<file path="src/rtl/alu_op_sequencer.sv">
// Four-state sequencer driving an 8-bit ALU: fetch operands, execute, write back or branch.
// Optional `ALU_SEQ_PERF_EN adds the perf_ops completed-instruction counter port.
module alu_op_sequencer #(
  parameter int DATA_W     = 8,
  parameter int REG_ADDR_W = 2,
  parameter int OP_W       = 3
) (
  input  logic                  clk,
  input  logic                  reset_n,
  input  logic                  instr_valid,
  output logic                  instr_ready,
  input  logic [OP_W-1:0]       instr_op,
  input  logic [REG_ADDR_W-1:0] instr_rs,
  input  logic [REG_ADDR_W-1:0] instr_rt,
  input  logic [REG_ADDR_W-1:0] instr_rd,
  output logic [REG_ADDR_W-1:0] rf_raddr1,
  output logic [REG_ADDR_W-1:0] rf_raddr2,
  input  logic [DATA_W-1:0]     rf_rdata1,
  input  logic [DATA_W-1:0]     rf_rdata2,
  output logic [DATA_W-1:0]     alu_data1,
  output logic [DATA_W-1:0]     alu_data2,
  input  logic [DATA_W-1:0]     alu_result,
  input  logic                  alu_zero,
  output logic                  rf_we,
  output logic [REG_ADDR_W-1:0] rf_waddr,
  output logic [DATA_W-1:0]     rf_wdata,
  output logic                  done,
  output logic                  branch_taken,
  output logic                  err
`ifdef ALU_SEQ_PERF_EN
  ,
  output logic [15:0]           perf_ops
`endif
);

  localparam logic [OP_W-1:0] OP_NOP = OP_W'(0);
  localparam logic [OP_W-1:0] OP_ADD = OP_W'(1);
  localparam logic [OP_W-1:0] OP_EQ  = OP_W'(6);

  typedef enum logic [1:0] {
    S_IDLE,
    S_FETCH,
    S_EXEC,
    S_WB
  } state_t;

  state_t                  r_state;
  state_t                  w_next;
  logic                    r_rst_done;
  logic [OP_W-1:0]         r_op;
  logic [REG_ADDR_W-1:0]   r_rs;
  logic [REG_ADDR_W-1:0]   r_rt;
  logic [REG_ADDR_W-1:0]   r_rd;
  logic [DATA_W-1:0]       r_data1;
  logic [DATA_W-1:0]       r_data2;
  logic [DATA_W-1:0]       r_result;
  logic                    r_zero;
  logic                    w_accept;

  // Ready is held low for the cycle following a reset edge, even though the state is IDLE.
  assign instr_ready = (r_state == S_IDLE) && r_rst_done;
  assign w_accept    = instr_valid && instr_ready;
  assign alu_data1   = r_data1;
  assign alu_data2   = r_data2;

  always_ff @(posedge clk) begin
    if (!reset_n) begin
      r_state    <= S_IDLE;
      r_rst_done <= 1'b0;
      r_op       <= '0;
      r_rs       <= '0;
      r_rt       <= '0;
      r_rd       <= '0;
      r_data1    <= '0;
      r_data2    <= '0;
      r_result   <= '0;
      r_zero     <= 1'b0;
    end else begin
      r_state    <= w_next;
      r_rst_done <= 1'b1;
      if (w_accept) begin
        r_op <= instr_op;
        r_rs <= instr_rs;
        r_rt <= instr_rt;
        r_rd <= instr_rd;
      end
      if (r_state == S_FETCH) begin
        r_data1 <= rf_rdata1;
        r_data2 <= rf_rdata2;
      end
      if (r_state == S_EXEC) begin
        r_result <= alu_result;
        r_zero   <= alu_zero;
      end
    end
  end

  always_comb begin
    w_next       = r_state;
    rf_raddr1    = '0;
    rf_raddr2    = '0;
    rf_we        = 1'b0;
    rf_waddr     = '0;
    rf_wdata     = '0;
    done         = 1'b0;
    branch_taken = 1'b0;
    err          = 1'b0;
    unique case (r_state)
      S_IDLE: begin
        if (w_accept) w_next = S_FETCH;
      end
      S_FETCH: begin
        rf_raddr1 = r_rs;
        rf_raddr2 = r_rt;
        w_next    = S_EXEC;
      end
      S_EXEC: begin
        w_next = S_WB;
      end
      S_WB: begin
        done   = 1'b1;
        w_next = S_IDLE;
        if (r_op == OP_ADD) begin
          rf_we    = 1'b1;
          rf_waddr = r_rd;
          rf_wdata = r_result;
        end else if (r_op == OP_EQ) begin
          branch_taken = r_zero;
        end else if (r_op != OP_NOP) begin
          err = 1'b1;
        end
      end
      default: w_next = S_IDLE;
    endcase
  end

`ifdef ALU_SEQ_PERF_EN
  logic [15:0] r_perf_ops;

  always_ff @(posedge clk) begin
    if (!reset_n) begin
      r_perf_ops <= '0;
    end else if (r_state == S_WB) begin
      r_perf_ops <= r_perf_ops + 16'd1;
    end
  end

  assign perf_ops = r_perf_ops;
`endif

endmodule

</file>
<file path="config.mk">
export PLATFORM = asap7
export DESIGN_NAME = alu_op_sequencer
export DESIGN_NICKNAME = d
export VERILOG_FILES = /design/src/rtl/alu_op_sequencer.sv
export SDC_FILE = /design/constraint.sdc
export NUM_CORES = 1
export LEC_CHECK = 0
export BUFFER_PORTS_ARGS = -buffer_cell BUFx2_ASAP7_75t_R
export CORE_MARGIN = 1
export CORE_UTILIZATION = 25
export CORNER = BC
export CTS_BUF_LIST = BUFx16f_ASAP7_75t_R
export CTS_CLUSTER_SIZE = 8
export DETAILED_ROUTE_END_ITERATION = 12
export GPL_ROUTABILITY_DRIVEN = 0
export SYNTH_ARGS = -nofsm -noshare
export SYNTH_HDL_FRONTEND = slang
export SYNTH_SLANG_ARGS = --single-unit
</file>
<file path="constraint.sdc">
# times in ps, capacitances in fF
create_clock -name clk -period 180 [get_ports clk]
set_clock_uncertainty 5 [all_clocks]
set_input_delay 18 -clock clk [delete_from_list [all_inputs] [get_ports clk]]
set_output_delay 18 -clock clk [all_outputs]
set_load 2 [all_outputs]
</file>
---- Word level (Yosys, flattened, before mapping) ----
Cells that the tools add are included.
storage, ports and cells
  register bits ........................... 37
  output and inout bits ................... 35
  bits in latches ......................... 0
  memories kept ........................... 0
  memory bits (writable) .................. 0
  memory bits (read-only) ................. 0
  logic and storage cells ................. 39
cells by class
  shift operators ......................... 0
  equal/unequal tests ..................... 6
  reductions and logical operators ........ 4
  add/sub/neg operators ................... 0
  magnitude comparators ................... 0
  multipliers ............................. 0
  muxes and demuxes ....................... 19
  div/mod/pow operators ................... 0
  bitwise operators ....................... 0
operators with widths
  operator              count
  $mux W8               2
  $mux W1               11
  $mux W2               5
  $pmux W2 S4           1
  $eq A2 B2 Y1 const B  2
  $eq A3 B1 Y1 const B  1
  $eq A3 B3 Y1 const B  1
  $reduce_bool A3 Y1    1
  $eq A2 B1 Y1 const B  1
  $logic_and A1 B1 Y1   2
  $logic_not A2 Y1      1
  $ne A2 B2 Y1 const B  1

---- Depth between registers and ports, before layout ----
Gate-level depths: netlist of run 1.
  depth after elaboration ................. 5
  mapped depth ............................ 5

---- Worst setup path after synthesis of run 1 ----
No wires, ideal clock.
  kind .................................... reg-to-reg
  start point ............................. register r_state[0]
  end point ............................... register r_rd[0]
  arrival time ............................ 136.7 ps
  path slack .............................. 28.2 ps
  path buffers ............................ 1
  clock period less this slack ............ 151.8 ps
  stages on the path, launching flop included .. 5
  cells stage by stage .................... DFFHQNx1 -> INVx1 -> BUFx2 -> OR5x1 -> OA211x2
between the ends
  cells in the longest elaborated chain, start to end .. 3
RTL lines
  what                    line  RTL
  from (decl)             47    state_t r_state;
  from (signal assigned)  79    r_state <= w_next;
  $logic_not A2 Y1        61    assign instr_ready = (r_state == S_IDLE) && r_rst_done;
  $logic_and A1 B1 Y1     61
  $logic_and A1 B1 Y1     62    assign w_accept = instr_valid && instr_ready;
  to (signal assigned)    85    r_rd <= instr_rd;
  to (decl)               53    logic [REG_ADDR_W-1:0] r_rd;
Every way passes these cells.
A chain may end at the register's enable or synchronous reset.

---- Worst setup path in the final report of run 1 ----
  start point ............................. register r_op[2]
  end point ............................... output rf_wdata[4]
between the ends
  cells in the longest elaborated chain, start to end .. 3
RTL lines
  what                    line  RTL
  from (decl)             50    logic [OP_W-1:0] r_op;
  from (signal assigned)  82    r_op <= instr_op;
  $eq A3 B1 Y1            123   if (r_op == OP_ADD) begin
  $mux W8                 123
  $mux W8                 108   unique case (r_state)
  to (decl)               26    output logic [DATA_W-1:0] rf_wdata,
Every way passes these cells.

==> summary by stage, run 1 <==
Run status
The flow ran to the end, but the final reports show violations. The final reports fail on setup timing.

Route
For this run, the detailed router's first-pass iteration total came to 4. The detail route stage leaves a number of antenna-violating nets equal to 0. The DRC violation count after routing is 0. The routed layout has 1915 vias. The detail-routed via count per cell is 5.84. The final routed wire length divided by cell count is 1.65 um. The DRC violation total after the first TritonRoute iteration is 39.

Summed over all layers, the routed wires come to 540 um.

STA
The actual slew at the worst max-slew pin is 80.7 ps. Setup repair after global routing could not meet its margin everywhere. In the final timing run, aggregate negative setup slack is -24.4 ps. Setup violations remaining at the end of the flow were counted as 11.

Across all setup checks in the final design, the least slack found is -2.87 ps. The headroom to the max-slew limit is about 75%. The hold violation count in the final report is 0. The tightest hold margin is 14.1 ps. The final max-slew violation count came to 0. The portion of the clock cycle consumed by the worst path in the final layout is 102%.

Derived from the worst setup path, the maximum achievable clock frequency is 5470 MHz. The clock period minus worst slack is 183 ps.

Global routing
The number of global-route vias before repair came to approximately 1900. Entering global routing, the biggest net connects 38 pins. Global routing consumed, over all layers together, 4.87% of the routing resources.

The global-route wire length before repair is between 800 and 900 um. The total overflow reported by the global router is 0.

Setup path
Data arrives at the worst endpoint at 160 ps. Data on the critical path is required at its endpoint by 157 ps. The worst setup path is captured at an output port.

In this design, the stage delay of the slowest critical-path cell is 43 ps. STA classifies the critical path startpoint as a flip-flop. On the critical path, the stage with the largest delay is an instance of DFFHQNx1. The number of cells traversed by the worst register-to-register path is 3. The signal on the critical path passes through NAND2x1 > OR4x1 > BUFx6f > NOR2x1 > BUFx3.

The register-to-register path setup slack is between 20 and 30 ps. The kind of critical path is reg -> out. Of all nets on the critical path, the largest fanout is 10.

Clock tree
In this run, post-CTS hold repair placed 0 buffers. The number of sinks handled by clock tree synthesis is 37. CTS placed an instance of BUFx16f at the clock tree root.

After clock tree synthesis, the clock-pin slew on the worst setup and hold paths is 8 ps. The clock tree synthesis step divided the H-tree into 2 levels. The number of buffers inserted during clock tree synthesis is 5. In this run the deepest clock path goes through 2 buffers. At the later pin of the worst-skew pair, clock insertion delay measures 31 ps.

TritonCTS built the clock tree.

Power and ir drop
The worst vdd rail ir drop is 6.06 mV. The power density over the cells is approximately 28000 nW/um^2. For this design the static power due to leakage is about 0.021 uW.

Finish
The library cell used most frequently in the layout, excluding fill and tap cells, is BUFx2. The repair_antennas step left the layout with diodes totalling 0. In the layout the commonest cells are BUFx2 (60), INVx1 (39), DFFHQNx1 (36). The fraction of final layout cells with drive strength greater than 1 is 49.2%.

The count of nets after finishing is 294. Compared with the post-synthesis result, the final layout area differs by 34.8%. The final core area utilization is 35.1%.

Synth
By area the synthesized netlist is led by DFFHQNx1 (45%), OA211x2 (17%), OR3x1 (9.5%). The share of synthesized area in the top cell type comes to 45.1%. Counting flops and latches in the post-synthesis netlist gives 37. The biggest area contributor in the post-synthesis netlist is DFFHQNx1. The count of distinct cell types in the synthesized netlist is 17. Synthesis produced a netlist whose cell count is 185. The number of nets in the synthesized netlist is 222. For this run, the number of Yosys warnings is 1. Summing the sequential cell areas from Yosys gives a little under half of the chip area.

The mapped cell area is 23.9 um^2. The synthesized area divided by synthesized cell count is 0.129 um^2.

Floorplan
The floorplan step set the die height to 11.8 um. The floorplan has 35 rows. The full die area is 139 um^2. The number of primary I/O pins is 72. For this configuration, the core starts out at a cell density of between 20% and 30%. The width of the die is 11.8 um. The floorplan core area is 91.9 um^2.

Worst hold path
The worst hold path depth is 1. The type of the tightest min-delay check is in -> reg.

Flow run
The tool flagged a number of max-cap violations equal to 0.

Placed design
Port buffering added 71 buffers. The worst slack at placement is roughly 21 ps. The HPWL reported at the end of detailed placement is between 300 and 400 um.
stage by stage:
| step | instances | total power, uW | area [um^2] |
|---|---|---|---|
| after floorplan | 185 | 489 | 23.9 |
| after global placement | 318 | 522 | 30.1 |
| after detailed placement | 318 | 522 | 30.1 |
| after CTS | 328 | 912 | 32.2 |
| after global routing | 328 | 927 | 32.3 |
| final | 328 | 904 | 32.3 |
worst paths after layout:
path,startpoint,to
worst max-delay path,r_op[2],rf_wdata[4]
worst min-delay path,reset_n,r_rst_done
worst max register to register,r_state[1],r_rd[0]
worst min register to register,alu_data2[2],alu_data2[2]
registers in the layout, indices dropped and copies added (netlist names):
name        cells
alu_data1       8
r_state         2
r_rd            2
r_rs            2
r_rt            2
r_result        8
r_zero          1
alu_data2       8
r_op            3
r_rst_done      1
critical path: cells and delay by family (launching register included):
family	cells	cell delay [ps]
DFF	1	43
and+or+nand+nor	3	50
buffers and inverters	2	34
per-layer routing:
layer,wire length (um),global-route usage (%),vias up
M1,-,-,781
M2,195,9.77,943
M3,231,8.94,147
M4,67,2.86,44
M5,46,2.54,0
M6,0,0,0
M7,0,0,-
cells in the mapped netlist:
master    count
BUFx12f       3
OA21x2        1
NOR2x1       11
AND4x1        1
AND2x2        2
OR5x1         9
BUFx3         3
OR4x1         1
INVx11        1
NAND2x1       1
BUFx2         9
INVx1        38
AND3x1        6
DFFHQNx1     37
AND5x1        1
OA211x2      35
OR3x1        26
final cells by class:
cell class                      count  area, um^2
Sequential cell                    37        10.8
Fill cell                         474        59.6
Clock inverter                      3       0.160
Timing Repair Buffer               80        6.21
Tap cell                           70        2.04
Multi-Input combinational cell     94        9.58
Clock buffer                        5        1.60
Inverter                           39        1.85
cells by family after synthesis:
| logic type | count (synthesis) | share of synthesized area (%) |
|---|---|---|
| DFF | 37 | 45.1 |
| buffers and inverters | 54 | 14.9 |
| AOI/OAI and AO/OA | 36 | 17.5 |
| and+or+nand+nor | 58 | 22.5 |
report_power, final:
part	switching, uW	internal, uW	leakage [uW]	total (uW)
Combinational	72.0	74.3	0.0130	146
Sequential	13.2	357	0.00607	370
Clock	131	257	0.00171	388
repair_timing:
action	4_1_cts	5_1_grt
endpoints found under the setup margin	15	12
resized for setup	12	1
setup buffers	2	0
pin swaps	1	0
endpoints found under the hold margin	0	0
cloned	0	0
Note: power is estimated with default switching activity, not from simulation.
==> run 2, diff against run 1 <==
--- a/config.mk
+++ b/config.mk
@@ -7,12 +7,13 @@
 export LEC_CHECK = 0
 export BUFFER_PORTS_ARGS = -buffer_cell BUFx2_ASAP7_75t_R
 export CORE_MARGIN = 1
-export CORE_UTILIZATION = 25
+export CORE_UTILIZATION = 48
 export CORNER = BC
 export CTS_BUF_LIST = BUFx16f_ASAP7_75t_R
-export CTS_CLUSTER_SIZE = 8
+export CTS_CLUSTER_SIZE = 20
 export DETAILED_ROUTE_END_ITERATION = 12
 export GPL_ROUTABILITY_DRIVEN = 0
+export PLACE_DENSITY = 0.78
 export SYNTH_ARGS = -nofsm -noshare
 export SYNTH_HDL_FRONTEND = slang
 export SYNTH_SLANG_ARGS = --single-unit
==> run 2 against run 1 <==
Worst hold slack improved by 0.94 ps. Fmax increased by 2.1%. Register-to-register slack got worse by 17 ps. Critical path type unchanged. Combinational power increased by 4%. The run now ends clean. Count of clock-buffer cells in the layout unchanged. Cell count decreased by 5.2%.
==> summary by stage, run 2 (synthesis gave the netlist of run 1 again) <==
STA
Setup violations remaining at the end of the flow were counted as 0. The clock period minus worst slack is about 180 ps. For the pin with the worst max-slew slack, the measured transition is between 80 and 90 ps. The final max-slew violation count came to 0. The hold violation count in the final report is 0.

The headroom to the max-slew limit is 75.0%. The portion of the clock cycle consumed by the worst path in the final layout is 99.5%. Derived from the worst setup path, the maximum achievable clock frequency is roughly 5600 MHz. Setup repair after global routing could not meet its margin everywhere.

Placed design
In this run the cell area measured after placement is 29.4 um^2. Counting tap cells, the placed design contains a total of 297 instances. The count of input and output buffers is 71. Detailed placement finished with a half-perimeter wire length of 365 um.

Setup path
The worst setup path is captured at an output port. The endpoint required time on the critical path is 157 ps. The critical path goes through OR4x1 > BUFx6f > NOR2x1 > BUFx3.

In this run the worst path has a maximum fanout of 10. Measured in cells, the most critical reg-to-reg path has a length of 4. The kind of critical path is reg -> out. The data arrival time at the worst-slack endpoint is ~160 ps. The worst setup path is launched from a flip-flop. The library cell contributing the largest single delay on the critical path is DFFHQNx2.

The largest single stage delay on the critical path is 47 ps. The worst register-to-register path has a setup slack of 10 ps.

Worst hold path
The type of the tightest min-delay check is in -> reg. The worst hold path depth is 1.

Clock tree
Clock-pin slew was measured on the worst setup and hold paths at between 7 and 8 ps. Counting the buffers created by CTS gives 5. The clock network latency to the later pin of the worst-skew pair is 31 ps.

TritonCTS built the clock tree. The level count of the clock H-tree is 2. CTS placed an instance of BUFx16f at the clock tree root. The post-cts hold buffer count is 0.

The maximum buffer depth of the clock tree is 2. For this design, the sink count on the clock tree is 37.

Global routing
After global routing the overflow that remains totals 0. The first global-routing pass estimated between 800 and 900 um of wire. The maximum number of pins on one net before global-route repair is 38. Global routing used under 10% of the available tracks across all layers. The number of global-route vias before repair is 1847.

Power and ir drop
The power density over the cells is 28400 nW/um^2. For this design the static power due to leakage is around 0.021 uW. The worst vdd rail ir drop is 8.02 mV.

Finish
The synthesis-to-finish area growth is 34.1%. The fraction of final layout cells with drive strength greater than 1 is 49.8%. The count of cells in the finished layout, fillers not included, comes to 311. At the end of the flow the core is filled with cells to 67.7%. The number of antenna diodes in the final layout is 0. After filler insertion, the fill cell instance count of the layout stands at 275.

The area of the multi-input gates is 9.58 um^2. The top cell types in the final layout, fill and taps aside, are BUFx2 (61), INVx1 (39), DFFHQNx1 (36). The total non-filler cell area in the finished layout is 32.1 um^2.

After the last flow step, the layout net total stands at a little under 300. The area taken by flip-flops and latches is between 10 and 15 um^2. The leading cell type in the layout, fill and taps excluded is BUFx2.

Route
The M4 wire length is 75 um. The first detailed-routing pass took 4 iterations. In the routed layout, each cell is associated on average with a via count of about 6.4. The post-detailed-route count of antenna-violating nets is 0. For this block, the routed nets add up to 511 um of wire. In the routed design, unresolved DRC markers number 0. The final routed wire length divided by cell count is 1.64 um.

The wire length on M2 is about 180 um. The routed layout has between 1500 and 2000 vias. The DRC violation total after the first TritonRoute iteration is 59. After detailed routing, the M3 layer carries 224 um of wire.

Floorplan
The initial utilization of the core area, before any placement, comes to between 50% and 60%. Row generation in the floorplan step produced 25 rows. The width of the die is 9.06 um. The floorplan core area is 47.4 um^2. From bottom edge to top edge, the die measures 9.06 um. The full die area is 82.1 um^2. Pin placement for this block handled 72 I/O pins.

Run status
The run finished with clean final reports.

Flow run
The max-cap violation count is 0.
## run 2: cell types whose count changed in the layout (fill, tap and decap cells not counted)
| cell | previous run | this run |
|---|---|---|
| BUFx6f | 1 | 4 |
| BUFx4f | 1 | 0 |
| INVx2 | 2 | 1 |
| INVx3 | 0 | 1 |
| BUFx2 | 60 | 61 |
## run 2: metal layers
layer | vias to the layer above | GRT usage (%) | part of all wire [%]
M6 | 0 | 0 | 0
M3 | 172 | 14.0 | 44
M4 | 39 | 4.45 | 15
M7 | - | 0 | 0
M2 | 986 | 16.6 | 36
M1 | 787 | - | -
M5 | 0 | 3.25 | 5.1
## run 2: final timing paths
check,end,startpoint
min,r_rst_done,reset_n
max reg2reg,r_rs[0],r_state[1]
min reg2reg,r_rs[0],r_rs[0]
max,rf_wdata[6],r_state[0]
## run 2: layout make-up
type                       count  share of cell area (%)
inverter                      39                    5.77
timing repair buffer          83                    20.6
multi-input combinational     94                    29.9
clock buffer                   5                    5.00
tap                           50                    4.55
clock inverter                 3                   0.545
sequential                    37                    33.7
## run 2: timing repair
| action | in CTS | in global routing |
|---|---|---|
| endpoints found under the setup margin | 11 | 11 |
| setup buffers | 6 | 0 |
| resized for setup | 5 | 11 |
| pin swaps | 1 | 0 |
## run 2: report_power, final
| part | switching [uW] | leakage [uW] | total [uW] | internal (uW) |
|---|---|---|---|---|
| Combinational | 72.9 | 0.0136 | 152 | 78.8 |
| Sequential | 13.2 | 0.00607 | 370 | 357 |
| Clock | 131 | 0.00173 | 389 | 258 |
## run 2: worst max-delay path: cells and delay by family (launching register included)
family	cells	cell delay, ps
flip-flops	1	47
AND/OR/NAND/NOR	2	43
buffers and inverters	2	34
## run 2: through the flow
stage | setup slack (ps) | TNS [ps] | hold slack (ps) | power, uW
final | 0.886 | 0 | 15.1 | 911
after global routing | -3.59 | -26.8 | 16.0 | 930
after CTS | 0.920 | 0 | 11.5 | 914
after detailed placement | 16.9 | 0 | 46.5 | 520
after global placement | 17.5 | 0 | 46.2 | 519
after floorplan | 28.2 | 0 | 3.80 | 489
==> run 3, diff against run 2 <==
--- a/config.mk
+++ b/config.mk
@@ -5,6 +5,7 @@
 export SDC_FILE = /design/constraint.sdc
 export NUM_CORES = 1
 export LEC_CHECK = 0
+export ABC_AREA = 1
 export BUFFER_PORTS_ARGS = -buffer_cell BUFx2_ASAP7_75t_R
 export CORE_MARGIN = 1
 export CORE_UTILIZATION = 48
@@ -13,7 +14,8 @@
 export CTS_CLUSTER_SIZE = 20
 export DETAILED_ROUTE_END_ITERATION = 12
 export GPL_ROUTABILITY_DRIVEN = 0
-export PLACE_DENSITY = 0.78
+export MAX_ROUTING_LAYER = M5
+export PLACE_DENSITY = 0.77
 export SYNTH_ARGS = -nofsm -noshare
 export SYNTH_HDL_FRONTEND = slang
 export SYNTH_SLANG_ARGS = --single-unit
==> constraint.sdc (replaced) <==
# times in ps, capacitances in fF
create_clock -name clk -period 200 [get_ports clk]
set_clock_uncertainty 5 [all_clocks]
set_input_delay 20 -clock clk [delete_from_list [all_inputs] [get_ports clk]]
set_output_delay 20 -clock clk [all_outputs]
set_load 2 [all_outputs]
==> run 3 against run 2 <==
Worst hold slack worse by 12 ps. Clock power shrank 12%. Via count decreased by 3.4%. Critical path depth stayed put. Total power shrank 4.7%. Synthesized cell count is 18% higher. Design area rose by 11%. Register-to-register slack better by 27 ps. Critical endpoint is now instr_ready. First-iteration DRC count shrank 73%. Core utilization fell by 3.3 points. Wire length fell by 9.4%. Cell count increased by 12%.
==> summary by stage, run 3 <==
Clock tree
The clock reaches the later pin of the worst-skew pair after approximately 31 ps. The number of setup buffers added after CTS is 0. The maximum buffer depth of the clock tree is 2. The clock tree root buffer cell is BUFx16f. Buffers inserted during clock tree synthesis total 5. TritonCTS built the clock tree. The level count of the clock H-tree is 2. The register clock-pin slew on the reported worst setup and hold paths is a little under 8 ps. The number of gates given a new drive strength after cts is 0. CTS saw 37 sinks.

Buffers inserted to repair hold after CTS numbered 2.

Floorplan
Measured along the y axis, the die boundary spans roughly 9.6 um. The number of primary I/O pins is 72. For this configuration, the core starts out at a cell density of 50.4%.

The count of standard-cell rows is 27. Measured along the x axis, the die boundary spans between 9 and 10 um. The die covers 92.3 um^2.

The floorplan core area is 55.1 um^2.

Placed design
During placement, the flow inserted port buffers numbering 71. Detailed placement ended at an HPWL of around 370 um.

Finish
Fill cells in the final layout number 318. The synthesis-to-finish area growth is 27.7%. In the layout the commonest cells are BUFx2 (73), INVx1 (62), DFFHQNx1 (37). For this run, the post-layout net count is 330.

In the final layout, the share of cells above drive strength 1 is around 44%. The number of diodes is 0. The leading cell type in the layout, fill and taps excluded is BUFx2.

Route
The total length of routed M3 wires is 212 um. The count of vias placed by the detailed router is 1916. The detail route stage leaves a number of antenna-violating nets equal to 0. The highest layer used for signal routing is M5. Wire segments on M4 add up to ~40 um in the final route. The first detailed-routing pass ran for 2 iterations. The wire length on M2 is 162 um. The DRC violation total after the first TritonRoute iteration is 16. In the routed design, unresolved DRC markers number 0. The final routed wire length divided by cell count is 1.33 um. For this block, the routed nets add up to 463 um of wire.

The detail-routed via count per cell is 5.52.

Global routing
The first global-routing pass estimated 799 um of wire. The maximum number of pins on one net before global-route repair is 34. Global routing consumed, over all layers together, 8.79% of the routing resources.

The number of global-route vias before repair is 2044. The total overflow reported by the global router is 0.

STA
Timing would allow up to about 5300 MHz. The hold violation count in the final report is 0. The final number of setup-violating endpoints is 0. Setup repair after global routing left no endpoint under its margin. For the pin with the worst max-slew slack, the measured transition is 80.1 ps. In the finished design, the share of the clock period the worst path needs comes to 95.2%. The clock period minus worst slack is about 190 ps.

The final sum of negative setup slack is 0 ps. Headroom to the max-slew limit came out at 75.0%. The final max-slew violation count was 0.

Power and ir drop
In this run the static leakage power is 0.0216 uW. IR analysis of the VDD net gives a maximum drop of a little under 7 mV. The power consumption is 868 uW.

For this design the ratio of total power to cell area is 24500 nW/um^2.

Synth
Synthesis produced a netlist with a net count of 256. Sorting the synthesized cells by how often they occur yields INVx1 (61), DFFHQNx1 (37), AOI21x1 (34), OA21x2 (26), NAND3x1 (10). In this run the cell area of the synthesized design comes to 27.8 um^2. For this run, the number of Yosys warnings is 1. The fraction of post-synthesis cell area in the top cell type by area is 38.8%.

The primary flip-flop cell chosen by synthesis mapping is DFFHQNx1. The count of distinct cell types in the synthesized netlist is 22. The synthesized area divided by synthesized cell count is between 0.1 and 0.15 um^2. DFFHQNx1 takes more of the synthesized area than any other cell.

The proportion of synthesized chip area in sequential cells is 38.8%. Sorting the synthesized cells by area gives the leading types as DFFHQNx1 (39%), AOI21x1 (14%), INVx1 (9.6%). Synthesis handed over a netlist of 219 instances.

The synthesis-stage register bit count is 37. Among all cell types in the netlist, the one instantiated most often is INVx1. The async set or reset register ratio after synthesis is 0%.

Setup path
The end of the critical path is instr_ready. The largest fanout on the critical path is 10. The startpoint type of the worst setup path is a flip-flop. The category of the worst setup path capture point is an output port. STA puts the critical path data required time at ~180 ps.

Across all register-to-register paths, the minimum setup slack is 38 ps. The kind of critical path is reg -> out. The number of cells traversed by the worst register-to-register path is 6. The startpoint of the worst register-to-register path is r_state[1]. The data arrival time at the worst-slack endpoint is 165 ps. The launching instance or port of the critical path is r_state[0]. The endpoint of the worst register-to-register path is alu_data2[6].

Run status
The run finished with clean final reports.

Flow run
The max-cap violation count is 0.

Worst hold path
The worst hold path depth is 3. The type of the tightest min-delay check is in -> reg. The startpoint of the tightest hold check path is instr_rd[1].
==> run 3: changes by cell type after synthesis, sizes merged, moves of 3 or more <==
| cell | delta |
|---|---|
| OA211 | -35 |
| AOI21 | +34 |
| OR3 | -26 |
| INV | +25 |
| OA21 | +25 |
| NAND3 | +10 |
| OAI21 | +9 |
| OR5 | -9 |
| AND2 | +8 |
| NOR2 | -5 |
| BUF | -4 |
| NAND2 | +3 |
==> run 3: worst min-delay path by stage <==
stage	end	slack [ps]
floorplan	r_rst_done	6
global placement	r_rst_done	21
detailed placement	r_rst_done	21
CTS	r_rt[1]	2
global route	r_rt[0]	3
finish	r_rd[1]	3
==> run 3: logic make-up (layout without fill, tap and decap cells) <==
group	count (synthesis)	after routing	synth area share, %
simple gates	37	37	17.6
flops	37	37	38.8
compound gates	70	70	27.9
buf+inv	75	149	15.6
==> run 3: routing by layer <==
metal  vias to the layer above  global-route usage [%]
M7                           -                       -
M6                           0                       -
M5                           0                    4.38
M4                          48                    2.87
M3                          99                    13.5
M2                         954                    12.4
M1                         815                       -
==> run 3: stage by stage <==
step                setup WS [ps]  area, um^2  cells  hold WS, ps  utilization (%)
global route                 3.99        35.5    347         2.80             64.4
global placement             39.4        33.6    338         21.3             61.0
CTS                          8.18        35.5    347         1.96             64.4
floorplan                    47.9        27.8    219         5.80                -
finish                       9.62        35.5    347         2.69             64.4
detailed placement           37.9        33.6    338         21.2             61.0
==> run 3: cell type report <==
| cell class | instances | area [um^2] | share of cell area (%) |
|---|---|---|---|
| timing repair buffer | 78 | 5.88 | 16.6 |
| clock inverter | 2 | 0.102 | 0.288 |
| inverter | 64 | 2.87 | 8.10 |
| tap | 54 | 1.57 | 4.44 |
| sequential | 37 | 10.8 | 30.4 |
| multi-input combinational | 107 | 12.7 | 35.7 |
| clock buffer | 5 | 1.60 | 4.52 |
==> run 3: worst max-delay path: stages (launching register included) <==
cell	delay (ps)
DFFHQNx1	42
BUFx3	25
NAND2x2	15
NOR2x2	24
BUFx2	25
==> run 3: report_power, final <==
group	internal [uW]	leakage, uW	total [uW]	switching (uW)
sequential	329	0.00602	340	10.4
combinational	77.5	0.0139	186	108
clock	230	0.00168	343	113
